<file path="src/rtl/map_blit.sv">
// rtl/map_blit.sv - full-screen map drawer streaming a stored ROM map into VGA memory
module map_blit #(
  parameter int MAP_W         = 256,
  parameter int MAP_H         = 176,
  parameter int X_ORIGIN      = 31,
  parameter int Y_ORIGIN      = 31,
  parameter int NUM_MAPS      = 4,
  parameter int COLOUR_W      = 6,
  parameter int ROM_LATENCY   = 1,
  parameter int TRANSP_EN     = 0,
  parameter int TRANSP_COLOUR = 0,
  localparam int SEL_W  = (NUM_MAPS > 1) ? $clog2(NUM_MAPS) : 1,
  localparam int ADDR_W = (NUM_MAPS * MAP_W * MAP_H > 1) ? $clog2(NUM_MAPS * MAP_W * MAP_H) : 1
) (
  input  logic                clock,
  input  logic                resetn,
  input  logic                start,
  input  logic                abort,
  input  logic [SEL_W-1:0]    map_sel,
  input  logic [COLOUR_W-1:0] rom_q,
  output logic [ADDR_W-1:0]   rom_address,
  output logic [8:0]          x_pos,
  output logic [7:0]          y_pos,
  output logic [COLOUR_W-1:0] colour,
  output logic                VGA_write,
  output logic                busy,
  output logic                draw_done
);

  localparam int MAP_PIX = MAP_W * MAP_H;
  localparam int XW      = (MAP_W > 1) ? $clog2(MAP_W) : 1;
  localparam int YW      = (MAP_H > 1) ? $clog2(MAP_H) : 1;
  // Marks the tail stage; everything ahead of it must be empty before finishing.
  localparam logic [ROM_LATENCY-1:0] TAIL_BIT = ROM_LATENCY'(1) << (ROM_LATENCY - 1);

  typedef enum logic [1:0] {
    IDLE  = 2'd0,
    FETCH = 2'd1,
    DRAIN = 2'd2
  } state_t;

  state_t            state;
  logic [XW-1:0]     fx;
  logic [YW-1:0]     fy;
  logic [SEL_W-1:0]  sel_eff;
  logic [ADDR_W-1:0] base;
  logic              fetch_last;
  logic              pending;
  logic              transp;

  // Tag pipeline: one stage per cycle of ROM latency, tail lines up with rom_q.
  logic [ROM_LATENCY-1:0] vld;
  logic [XW-1:0]          tx [ROM_LATENCY];
  logic [YW-1:0]          ty [ROM_LATENCY];

  // Out-of-range map selects fall back to map 0; base is the map's first word.
  always_comb begin
    sel_eff = map_sel;
    if (int'(map_sel) >= NUM_MAPS) begin
      sel_eff = '0;
    end
    base = ADDR_W'(int'(sel_eff) * MAP_PIX);
  end

  assign fetch_last = (fx == XW'(MAP_W - 1)) && (fy == YW'(MAP_H - 1));
  assign pending    = |(vld & ~TAIL_BIT);

  // Control FSM: address generation, raster counters, busy and done pulse.
  always_ff @(posedge clock or negedge resetn) begin
    if (!resetn) begin
      state       <= IDLE;
      rom_address <= '0;
      fx          <= '0;
      fy          <= '0;
      busy        <= 1'b0;
      draw_done   <= 1'b0;
    end else begin
      draw_done <= 1'b0;
      case (state)
        IDLE: begin
          if (start && !abort) begin
            state       <= FETCH;
            busy        <= 1'b1;
            rom_address <= base;
            fx          <= '0;
            fy          <= '0;
          end
        end
        FETCH: begin
          if (abort) begin
            state <= IDLE;
            busy  <= 1'b0;
          end else if (fetch_last) begin
            // Last address stays on the bus while the pipeline empties.
            state <= DRAIN;
          end else begin
            rom_address <= rom_address + ADDR_W'(1);
            if (fx == XW'(MAP_W - 1)) begin
              fx <= '0;
              fy <= fy + YW'(1);
            end else begin
              fx <= fx + XW'(1);
            end
          end
        end
        DRAIN: begin
          if (abort) begin
            state <= IDLE;
            busy  <= 1'b0;
          end else if (!pending) begin
            // Only the final pixel remains, and it is being written this cycle.
            state     <= IDLE;
            busy      <= 1'b0;
            draw_done <= 1'b1;
          end
        end
        default: begin
          state <= IDLE;
          busy  <= 1'b0;
        end
      endcase
    end
  end

  // Tag shift register; abort drops every in-flight pixel at once.
  always_ff @(posedge clock or negedge resetn) begin
    if (!resetn) begin
      vld <= '0;
      for (int i = 0; i < ROM_LATENCY; i++) begin
        tx[i] <= '0;
        ty[i] <= '0;
      end
    end else begin
      if (abort) begin
        vld <= '0;
      end else begin
        vld[0] <= (state == FETCH);
        for (int i = 1; i < ROM_LATENCY; i++) begin
          vld[i] <= vld[i-1];
        end
      end
      tx[0] <= fx;
      ty[0] <= fy;
      for (int i = 1; i < ROM_LATENCY; i++) begin
        tx[i] <= tx[i-1];
        ty[i] <= ty[i-1];
      end
    end
  end

  assign transp    = (TRANSP_EN != 0) && (rom_q == COLOUR_W'(TRANSP_COLOUR));
  assign x_pos     = 9'(X_ORIGIN) + 9'(tx[ROM_LATENCY-1]);
  assign y_pos     = 8'(Y_ORIGIN) + 8'(ty[ROM_LATENCY-1]);
  assign colour    = rom_q;
  assign VGA_write = vld[ROM_LATENCY-1] && !transp;

endmodule

</file>
<file path="config.mk">
export PLATFORM = asap7
export DESIGN_NAME = map_blit
export DESIGN_NICKNAME = d
export VERILOG_FILES = /design/src/rtl/map_blit.sv
export SDC_FILE = /design/constraint.sdc
export NUM_CORES = 1
export LEC_CHECK = 0
export ABC_CLOCK_PERIOD_IN_PS = 420
export BUFFER_PORTS_ARGS = -buffer_cell BUFx2_ASAP7_75t_R
export CORE_MARGIN = 2
export CORE_UTILIZATION = 30
export CORNER = TC
export CTS_CLUSTER_SIZE = 16
export DETAILED_ROUTE_END_ITERATION = 8
export GPL_ROUTABILITY_DRIVEN = 0
export MAX_ROUTING_LAYER = M5
export SETUP_SLACK_MARGIN = 40.0
export SLEW_MARGIN = 20
export SYNTH_ARGS = -nofsm -noshare
export SYNTH_HDL_FRONTEND = slang
export SYNTH_SLANG_ARGS = --single-unit
</file>
<file path="constraint.sdc">
# times in ps, capacitances in fF
create_clock -name clock -period 420 [get_ports clock]
set_input_delay 84 -clock clock [delete_from_list [all_inputs] [get_ports clock]]
set_output_delay 84 -clock clock [all_outputs]
set_load 0.5 [all_outputs]
</file>
## Word level (Yosys, flattened, before mapping)

Cells that the tools add are included.

| cells by class | value |
|---|---|
| add/sub/neg operators | 5 |
| multiply operators | 1 |
| equality and inequality tests | 10 |
| mux-type cells | 23 |
| reductions and logical operators | 9 |

Operator list:

| cell | count |
|---|---|
| 8-bit two-way mux | 7 |
| 18-bit two-way mux | 3 |
| 18-bit case mux with 2 select lines | 1 |
| 8-bit case mux with 2 select lines | 2 |
| 18-bit by 1-bit adder with 18-bit output (second input constant) | 1 |
| 8-bit by 1-bit adder with 8-bit output (second input constant) | 2 |
| 8-bit equality test (second input constant) | 2 |
| 2-bit inequality test (second input constant) | 5 |
| 5-bit by 8-bit adder with 9-bit output (first input constant) | 1 |
| 5-bit by 8-bit adder with 8-bit output (first input constant) | 1 |
| 2-bit by 4-bit multiplier with 6-bit output (second input constant) | 1 |
| 2-bit two-way mux | 3 |
| 1-bit two-way mux | 5 |
| 5-bit AND reduction | 1 |
| 2-bit case mux with 2 select lines | 1 |
| 2-bit AND reduction | 2 |
| 4-bit AND reduction | 1 |
| 3-bit inequality test (second input constant) | 1 |
| 2-bit by 1-bit equality test with 1-bit output (second input constant) | 1 |
| 2-bit equality test (second input constant) | 1 |
| 1-bit logical AND | 2 |
| 2-bit zero test | 1 |
| 1-bit case mux with 2 select lines | 1 |
| 2-bit nonzero test | 1 |
| 1-bit zero test | 1 |

| storage, ports and cells | value |
|---|---|
| register bits after elaboration | 55 |
| output and inout bits | 44 |
| logic and storage cells | 57 |

## Logic depth before layout (Yosys ltp)

Gate-level depths: netlist (run 1).

| logic depth | value |
|---|---|
| word-level depth | 5 |
| gate-level depth with buffers | 8 |
| mapped depth without buffers | 6 |

## Least setup slack after synthesis (run 1)

No wires, ideal clock.

| timing path | value |
|---|---|
| kind | reg-to-reg |
| start point | register fy[2] |
| end point | register rom_address[13] |
| arrival | 285.4 ps |
| required time | 391.7 ps |
| slack | 106.3 ps |
| stages on the path, launching flop included | 8 |
| clock period less this slack | 313.7 ps |
| cells stage by stage | DFFASRHQNx1 -> OR4x1 -> OR5x1 -> OA21x2 -> BUFx6f -> BUFx12f -> OA21x2 -> OAI22x1 |

| on the way | value |
|---|---|
| cells in the longest elaborated chain, start to end | 4 |

RTL lines:

| element | line | text |
|---|---|---|
| from (decl) | 44 | `logic [YW-1:0] fy;` |
| from (signal assigned) | 100 | `fy <= fy + YW'(1);` |
| 8-bit equality test | 65 | `assign fetch_last = (fx == XW'(MAP_W - 1)) && (fy == YW'(MAP_H - 1));` |
| 1-bit logical AND | 65 |  |
| 2-bit inequality test (no source line) | n/a |  |
| 4-bit AND reduction (no source line) | n/a |  |
| to (signal assigned) | 84 | `rom_address <= base;` |
| to (signal assigned) | 97 | `rom_address <= rom_address + ADDR_W'(1);` |
| to (decl) | 21 | `output logic [ADDR_W-1:0] rom_address,` |

No other way between the ends.
A chain may end at the register's enable or synchronous reset.

## Final worst setup path (run 1)

| timing path | value |
|---|---|
| start point | register tx[1] (netlist bit) |
| end point | output port x_pos[7] |

| on the way | value |
|---|---|
| cells in the longest elaborated chain, start to end | 1 |

RTL lines:

| element | line | text |
|---|---|---|
| from (decl) | 53 | `logic [XW-1:0] tx [ROM_LATENCY];` |
| from (signal, indexed assignment) | 145 | `tx[i] <= tx[i-1];` |
| 5-bit by 8-bit adder with 9-bit output | 152 | `assign x_pos = 9'(X_ORIGIN) + 9'(tx[ROM_LATENCY-1]);` |
| to (decl) | 22 | `output logic [8:0] x_pos,` |

No other way between the ends.

==> results.cfg, run 1 <==
[status]
outcome = finished, final reports clean

[cells_and_area]
regArea_sq_um = 20.8
antenna_cells = 0
fin_util = 0.365
multiInputGateArea_sq_um = 20.1
finalNonFillerCells = 487
nFillCells = 716
final_nets = 410
drive_gt1_frac = 0.301
final_area_sq_um = 52.6
area_growth_pct = 17.7

[floorplan]
coreArea_sq_um = 144
die_w_um = 16.2
initial_core_util = 0.310
rows = 44
io_pins = 56
die-area_sq_um = 263
die_h_um = 16.2

[route]
drc_errors = 0
drtIter0Drc = 88
wl_per_cell_um = 1.89
vias = 3125
drt_wl_total_um = 921
antenna_left = 0
dr.pass1.iters = 4
vias_per_cell = 6.42

[clock_tree]
cts_sinks = 55
htree_levels = 2
clock_path_buffers = 2
cts_buffers = 5
cts_setup_buffers = 0
insertion_delay_ps = 60
ctsHoldBuffers = 0
root_buffer = BUFx4
ctsResizeCount = 0
path_clk_slew_ps = 31
cts_tree = built

[timing]
drv_slew = 0
finalCriticalPeriod_ps = 367
rsz0062_at_grt = no
timing.fmax_ghz = 2.73
hold_viol = 0
tns_ps = 0
relSlewSlack = 0.703
finalCritPeriodShare = 0.873
setup_violations = 0
tightest_slew_ps = 95.1
skew_ps = 4.65

[global_routing]
grt_pass1_vias = 2829
grt_pass1_wl_mm = 1.43
grt_overflow_total = 0
grt_max_degree = 56
grt_util_all_layers = 0.0542
grt.m2_usage = 0.0925
grt_use_m4 = 0.0221
top_usage_layer = M2
use_m3 = 0.0771

[synth]
ys_seq_area_frac = 0.466
synthDistinctLibCells = 36
synth_ff_type = DFFASRHQNx1
avgSynthCellArea_sq_um = 0.145
ys_ff_latch = 55
synth.cell_area_sq_um = 44.7
yosys_warnings = 1
synth_cells = 308
ys_async_sr_fraction = 1.00

[worst_setup_path]
r2r_cells = 6
arrival_ps = 283
setup.worst_path.end_class = output port
worstReg2RegStart = fy[2]
regToRegEndpoint = fy[4]
worst-setup-path-type = flop to output port
critical_path.max_fanout = 3
startpoint = tx[1]
crit_required_ps = 336
r2r_slack_ps = 67
endpoint = x_pos[7]
start_kind = flop

[run]
max_cap_viol_count = 0

[placed_design]
dpl.hpwl_um = 677
dp_cells = 476
dpl-instance-area_sq_um = 51.2
io_buffers = 43

[power]
p_total_mw = 0.383
p_leak_nw = 35.6
ir_drop_mv = 1.56
power_density_mw_per_mm2 = 7280

[hold_path]
worstHoldPathType = primary input to async pin
## worst max-delay path, cell delays in order (launching register included)
cell and delay (ps):
DFFASRHQNx1 70, AND3x1 39, AND3x1 37, OR3x1 29
XOR2x2 29, BUFx2 18
## flip-flops by register name (all words and copies together) (netlist names)
signal       cells
draw_done        1
rom_address     18
state            2
busy             1
fy               8
fx               8
ty               8
vld              1
tx               8
## layer usage
| layer | part of all wire | wire, um | up-vias |
|---|---|---|---|
| M1 | - | - | 1188 |
| M2 | 0.39 | 359 | 1753 |
| M3 | 0.46 | 422 | 148 |
| M4 | 0.11 | 105 | 36 |
| M5 | 0.037 | 34 | 0 |
| M6 | 0 | 0 | 0 |
| M7 | 0 | 0 | - |
## metrics by stage
step	hold slack, ps	setup WS [ps]
after floorplan	55.3	106
after global placement	60.2	80.9
after detailed placement	60.3	74.1
after CTS	41.4	44.4
after global routing	23.7	41.4
final	25.8	53.2
## where the power goes
group          switching [mW]  total (mW)  internal, mW
combinational          0.0615       0.143        0.0816
clock                  0.0508      0.0778        0.0270
sequential             0.0284       0.162         0.134
total                   0.141       0.383         0.243
## placed cells by master (no fill, tap or decap), types with 11 or more instances in the layout
master,Yosys,routed
NOR2x1,12,12
OA21x2,21,21
INVx1,44,44
TIEHIx1,1,55
AO21x1,22,22
OAI21x1,14,14
AND2x2,15,15
OR3x1,14,14
OR4x1,11,11
DFFASRHQNx1,55,55
BUFx2,13,44
AND3x1,12,12
## worst min path at each step
stage	slack, ps	startpoint	depth (start not counted)	end
6_report	26	resetn	1	rom_address[3]
5_1_grt	24	resetn	1	rom_address[7]
3_3_place_gp	60	fy[6]	1	ty[6]
2_1_floorplan	55	fy[6]	1	ty[6]
4_1_cts	41	abort	3	state[1]
3_5_place_dp	60	rom_address[11]	1	rom_address[11]
## layout make-up
type                            instances  area share
Sequential cell                        55       0.396
Tie cell                               55      0.0457
Tap cell                               88      0.0487
Timing Repair Buffer                   48      0.0750
Clock inverter                          2     0.00388
Multi-Input combinational cell        188       0.382
Inverter                               45      0.0379
Clock buffer                            6      0.0111
## synthesized netlist by cell type (3+ instances only)
master,number,area (sq um)
AOI22x1,4,0.583
AND2x2,15,1.31
AOI21x1,4,0.467
OR2x2,5,0.437
DFFASRHQNx1,55,20.8
BUFx2,13,0.948
OAI21x1,14,1.63
INVx1,44,1.92
AO221x1,5,0.729
AO32x1,8,0.933
NOR2x1,12,1.05
BUFx3,3,0.262
XOR2x2,6,0.962
OR3x1,14,1.22
OR5x1,6,0.700
OR4x1,11,1.12
NAND2x1,6,0.525
OA21x2,21,2.14
OAI22x1,3,0.437
OR4x2,3,0.350
AO21x1,22,1.92
XNOR2x2,7,1.12
AND3x1,12,1.05
## kinds of logic after synthesis
family | Yosys count | share of synthesized area
compound gates | 86 | 0.214
xor+xnor | 13 | 0.0466
buf+inv | 64 | 0.0841
flops | 55 | 0.466
other cells | 1 | 0.000978
simple gates | 89 | 0.188
No activity file was read; power rests on OpenSTA's default activity.
==> run 2, diff against run 1 <==
Settings changed: ABC_CLOCK_PERIOD_IN_PS 420 to 385, CTS_BUF_LIST set to BUFx4_ASAP7_75t_R BUFx8_ASAP7_75t_R.
Clock period 420 ps to 385 ps, I/O delays scaled along.
==> run 2 against run 1 <==
Via count decreased by 0.51%. Register-to-register slack lost 16 ps. Setup slack worse by 18 ps. Combinational power up 15%. Count of clock-buffer cells in the layout stayed put. Clock skew grew 1.4 ps. Worst hold slack improved by 11 ps. Global-route usage about the same. Critical endpoint unchanged. Highest routed layer unchanged.
==> results.cfg, run 2 (synthesis gave the netlist of run 1 again) <==
[worst_setup_path]
arrival_ps = 273
r2r_slack_ps = 50
worstReg2RegStart = fy[0]
critical_path.max_fanout = 3
startpoint = tx[1]
worst-setup-path-type = flop to output port
setup.worst_path.end_class = output port
start_kind = flop
crit_required_ps = 308

[global_routing]
grt_util_all_layers = 0.0544
grt_pass1_vias = 2916
grt_overflow_total = 0
grt_max_degree = 34
grt_pass1_wl_mm = 1.44

[hold_path]
worstHoldPathType = primary input to flop
hp-start = abort

[floorplan]
io_pins = 56
coreArea_sq_um = 144
rows = 44
die_h_um = 16.2
die_w_um = 16.2
die-area_sq_um = 263
initial_core_util = 0.310

[timing]
finalCritPeriodShare = 0.909
rsz0062_at_grt = yes
tns_ps = 0
tightest_slew_ps = 150
timing.fmax_ghz = 2.86
finalCriticalPeriod_ps = 350
drv_slew = 0
skew_ps = 6.06
setup_violations = 0
hold_slack_ps = 36.4
relSlewSlack = 0.531
hold_viol = 0

[route]
vias_per_cell = 6.28
highest_layer = M5
drt_wl_total_um = 910
route.m3.wl_um = 407
dr.pass1.iters = 3
vias = 3109
drt-m2-wl_um = 342
drc_errors = 0
wl_m4_um = 121
wl_per_cell_um = 1.84
drtIter0Drc = 93
antenna_left = 0

[clock_tree]
insertion_delay_ps = 61
htree_levels = 2
ctsHoldBuffers = 0
cts_tree = built
clock_path_buffers = 2
root_buffer = BUFx4
path_clk_slew_ps = 33
cts_buffers = 5
cts_sinks = 55

[cells_and_area]
multiInputGateArea_sq_um = 20.3
antenna_cells = 0
nFillCells = 705
largest_reg_flops = 18
drive_gt1_frac = 0.324
final_nets = 418
regArea_sq_um = 20.8
regMostFlops = rom_address
area_growth_pct = 19.4
layout_common_cells = DFFASRHQNx1 (55), TIEHIx1 (55), INVx1 (44)

[power]
p_total_mw = 0.427
p_leak_nw = 36.9
ir_drop_mv = 2.10
power_density_mw_per_mm2 = 8000

[status]
outcome = finished, final reports clean

[placed_design]
dpl.hpwl_um = 679
io_buffers = 43

[run]
max_cap_viol_count = 0
## run 2: changes by cell type in the layout (fill, tap and decap cells not counted), sizes merged
cell and delta:
INV -1, CKINVDC +1, BUF +8
## run 2: worst max-delay path, stage by stage (launching register included)
cell and delay [ps]:
DFFASRHQNx1 69, AND3x4 35, AND3x2 22, OR3x1 34
XOR2x2 35, BUFx2 17
## run 2: routing by layer
layer | vias to the layer above | GRT usage
M2 | 1699 | 0.0920
M3 | 170 | 0.0769
M1 | 1204 | -
M7 | - | -
M5 | 0 | 0.0137
M6 | 0 | -
M4 | 36 | 0.0228
## run 2: cell type report
class | count | area share
clock inverter | 2 | 0.00737
timing repair buffer | 56 | 0.0816
inverter | 45 | 0.0374
sequential | 55 | 0.390
clock buffer | 6 | 0.0115
multi-input combinational | 188 | 0.379
tap | 88 | 0.0480
tie | 55 | 0.0450
## run 2: timing repair
item	in CTS	in global routing
setup buffers	9	1
endpoints found under the hold margin	0	0
resized for setup	6	1
setup endpoints to repair	10	9
pin swaps	3	1
## run 2: stage by stage
stage | std cells | area (sq um) | utilization | setup WS (ps)
final | 495 | 53.4 | 0.370 | 35.0
after global routing | 495 | 53.4 | 0.370 | 24.6
after CTS | 494 | 53.3 | 0.369 | 34.5
after detailed placement | 477 | 51.4 | 0.356 | 39.9
after global placement | 477 | 51.4 | 0.356 | 45.0
after floorplan | 362 | 47.1 | - | 71.3
## run 2: final timing paths
check | depth (start not counted) | endpoint
worst max-delay path | 5 | x_pos[7]
min in group asynchronous | 1 | rom_address[5]
max in group asynchronous | 2 | fy[2]
worst min register to register | 1 | ty[6]
worst max register to register | 6 | fy[2]
worst min-delay path | 3 | state[1]
## run 2: power by group
part | leakage [nW] | total, mW | internal [mW] | switching, mW
clock | 0.935 | 0.0860 | 0.0314 | 0.0546
combinational | 27.7 | 0.165 | 0.0957 | 0.0694
sequential | 8.26 | 0.176 | 0.146 | 0.0300
total | 36.9 | 0.427 | 0.273 | 0.154
==> run 3, diff against run 2 <==
Settings changed: CTS_BUF_LIST BUFx4_ASAP7_75t_R BUFx8_ASAP7_75t_R to BUFx16f_ASAP7_75t_R.
==> run 3 against run 2 <==
Total power grew 17%. First-iteration DRC count rose by 16%. Cell count is 0.61% lower. Sequential share of layout area decreased by 0.53 points. Core utilization is 0.51 points higher. Design area grew 1.4%. Global-route usage shrank 0.11 points. Die area stayed put. Critical path depth unchanged. Register-to-register slack barely moved. Clock power increased by 84%. Combinational power barely moved. Critical path type unchanged. Critical endpoint is now y_pos[7]. Highest routed layer unchanged.
==> results.cfg, run 3 (synthesis gave the netlist of run 1 again) <==
[route]
vias_per_cell = 6.31
drt_wl_total_um = 911
vias = 3104
antenna_left = 0
drc_errors = 0
wl_per_cell_um = 1.85
drtIter0Drc = 108
dr.pass1.iters = 4

[global_routing]
top_usage_layer = M2
grt.m2_usage = 0.0913
grt_pass1_wl_mm = 1.43
use_m3 = 0.0755
grt_use_m4 = 0.0228
grt_max_degree = 34
grt_overflow_total = 0
grt_util_all_layers = 0.0534
grt_pass1_vias = 2874

[cells_and_area]
antenna_cells = 0
layout_common_cells = DFFASRHQNx1 (55), TIEHIx1 (55), INVx1 (45)
regMostFlops = rom_address
drive_gt1_frac = 0.309
nFillCells = 708
largest_reg_flops = 18
final_nets = 415
finalNonFillerCells = 492
area_growth_pct = 21.0

[timing]
tightest_slew_ps = 152
timing.fmax_ghz = 2.98
hold_viol = 0
tns_ps = 0
skew_ps = 4.66
setup_violations = 0
drv_slew = 0
rsz0062_at_grt = no
finalCriticalPeriod_ps = 335
relSlewSlack = 0.524
finalCritPeriodShare = 0.870

[worst_setup_path]
setup.worst_path.end_class = output port
start_kind = flop
worst_path_largest_cell_delay_ps = 69
cpMostUsedCell = AND3x1
cpMaxStageDelayCell = DFFASRHQNx1
critical_path.max_fanout = 4
crit_family = simple AND/OR/NAND/NOR gates
worst-setup-path-type = flop to output port
crit_required_ps = 308
arrival_ps = 258
critPathBufInv = 1
worstPathCellList = AND3x1 -> AND3x1 -> OR3x1 -> XOR2x2 -> BUFx2

[power]
power_density_mw_per_mm2 = 9210
p_leak_nw = 38.0
ir_drop_mv = 2.59

[floorplan]
rows = 44
die-area_sq_um = 263
initial_core_util = 0.310
die_h_um = 16.2
die_w_um = 16.2
io_pins = 56
coreArea_sq_um = 144

[clock_tree]
clock_path_buffers = 2
insertion_delay_ps = 43
htree_levels = 2
ctsHoldBuffers = 0
cts_buffers = 5
root_buffer = BUFx16f
path_clk_slew_ps = 14
cts_sinks = 55
cts_tree = built

[hold_path]
worstHoldPathType = flop to flop

[run]
max_cap_viol_count = 0

[placed_design]
dp_cells = 477
io_buffers = 43
dpl.hpwl_um = 679

[status]
outcome = finished, final reports clean
[run 3: report_power, final]
part           switching, mW  internal, mW  total [mW]
Combinational         0.0686        0.0945       0.163
Clock                 0.0642        0.0933       0.158
Sequential            0.0307         0.148       0.178
Total                  0.164         0.335       0.499
[run 3: area by class of cell]
| class | instances | area, sq um | share of cell area |
|---|---|---|---|
| Multi-Input combinational cell | 188 | 20.2 | 0.373 |
| Tie cell | 55 | 2.41 | 0.0444 |
| Inverter | 45 | 2.00 | 0.0369 |
| Clock inverter | 3 | 0.437 | 0.00808 |
| Tap cell | 88 | 2.57 | 0.0474 |
| Timing Repair Buffer | 53 | 4.10 | 0.0756 |
| Clock buffer | 5 | 1.60 | 0.0296 |
| Sequential cell | 55 | 20.8 | 0.385 |
[run 3: worst paths after layout]
path                        start        endpoint  slack (ps)  cells past startpoint
hold reg to reg             fx[7]           tx[7]          59                      1
max in group asynchronous  resetn           fy[2]         233                      2
setup reg to reg            fy[3]           fy[2]          50                      6
setup / recovery            ty[0]        y_pos[7]          50                      5
hold / removal              fx[7]           tx[7]          59                      1
min in group asynchronous  resetn  rom_address[5]          62                      1
[run 3: repair_timing]
action | in CTS | in global routing
endpoints found under the hold margin | 0 | 0
resized for setup | 1 | 3
endpoints found under the setup margin | 5 | 9
pin swaps | 0 | 2
setup buffers | 1 | 6
[run 3: per-stage QoR]
step                area (sq um)  utilization  setup slack, ps  hold slack (ps)  power, mW
floorplan                   47.1            -             71.3             55.3      0.288
global placement            51.4        0.356             45.0             60.0      0.336
detailed placement          51.4        0.356             39.9             60.5      0.337
CTS                         53.5        0.371             40.8             59.4      0.496
global route                54.2        0.375             39.7             60.4      0.519
finish                      54.2        0.375             49.9             58.5      0.499
[run 3: per-layer routing]
layer	vias up	wire length [um]
M2	1705	348
M7	-	0
M6	0	0
M4	39	120
M5	0	34
M1	1198	-
M3	162	407
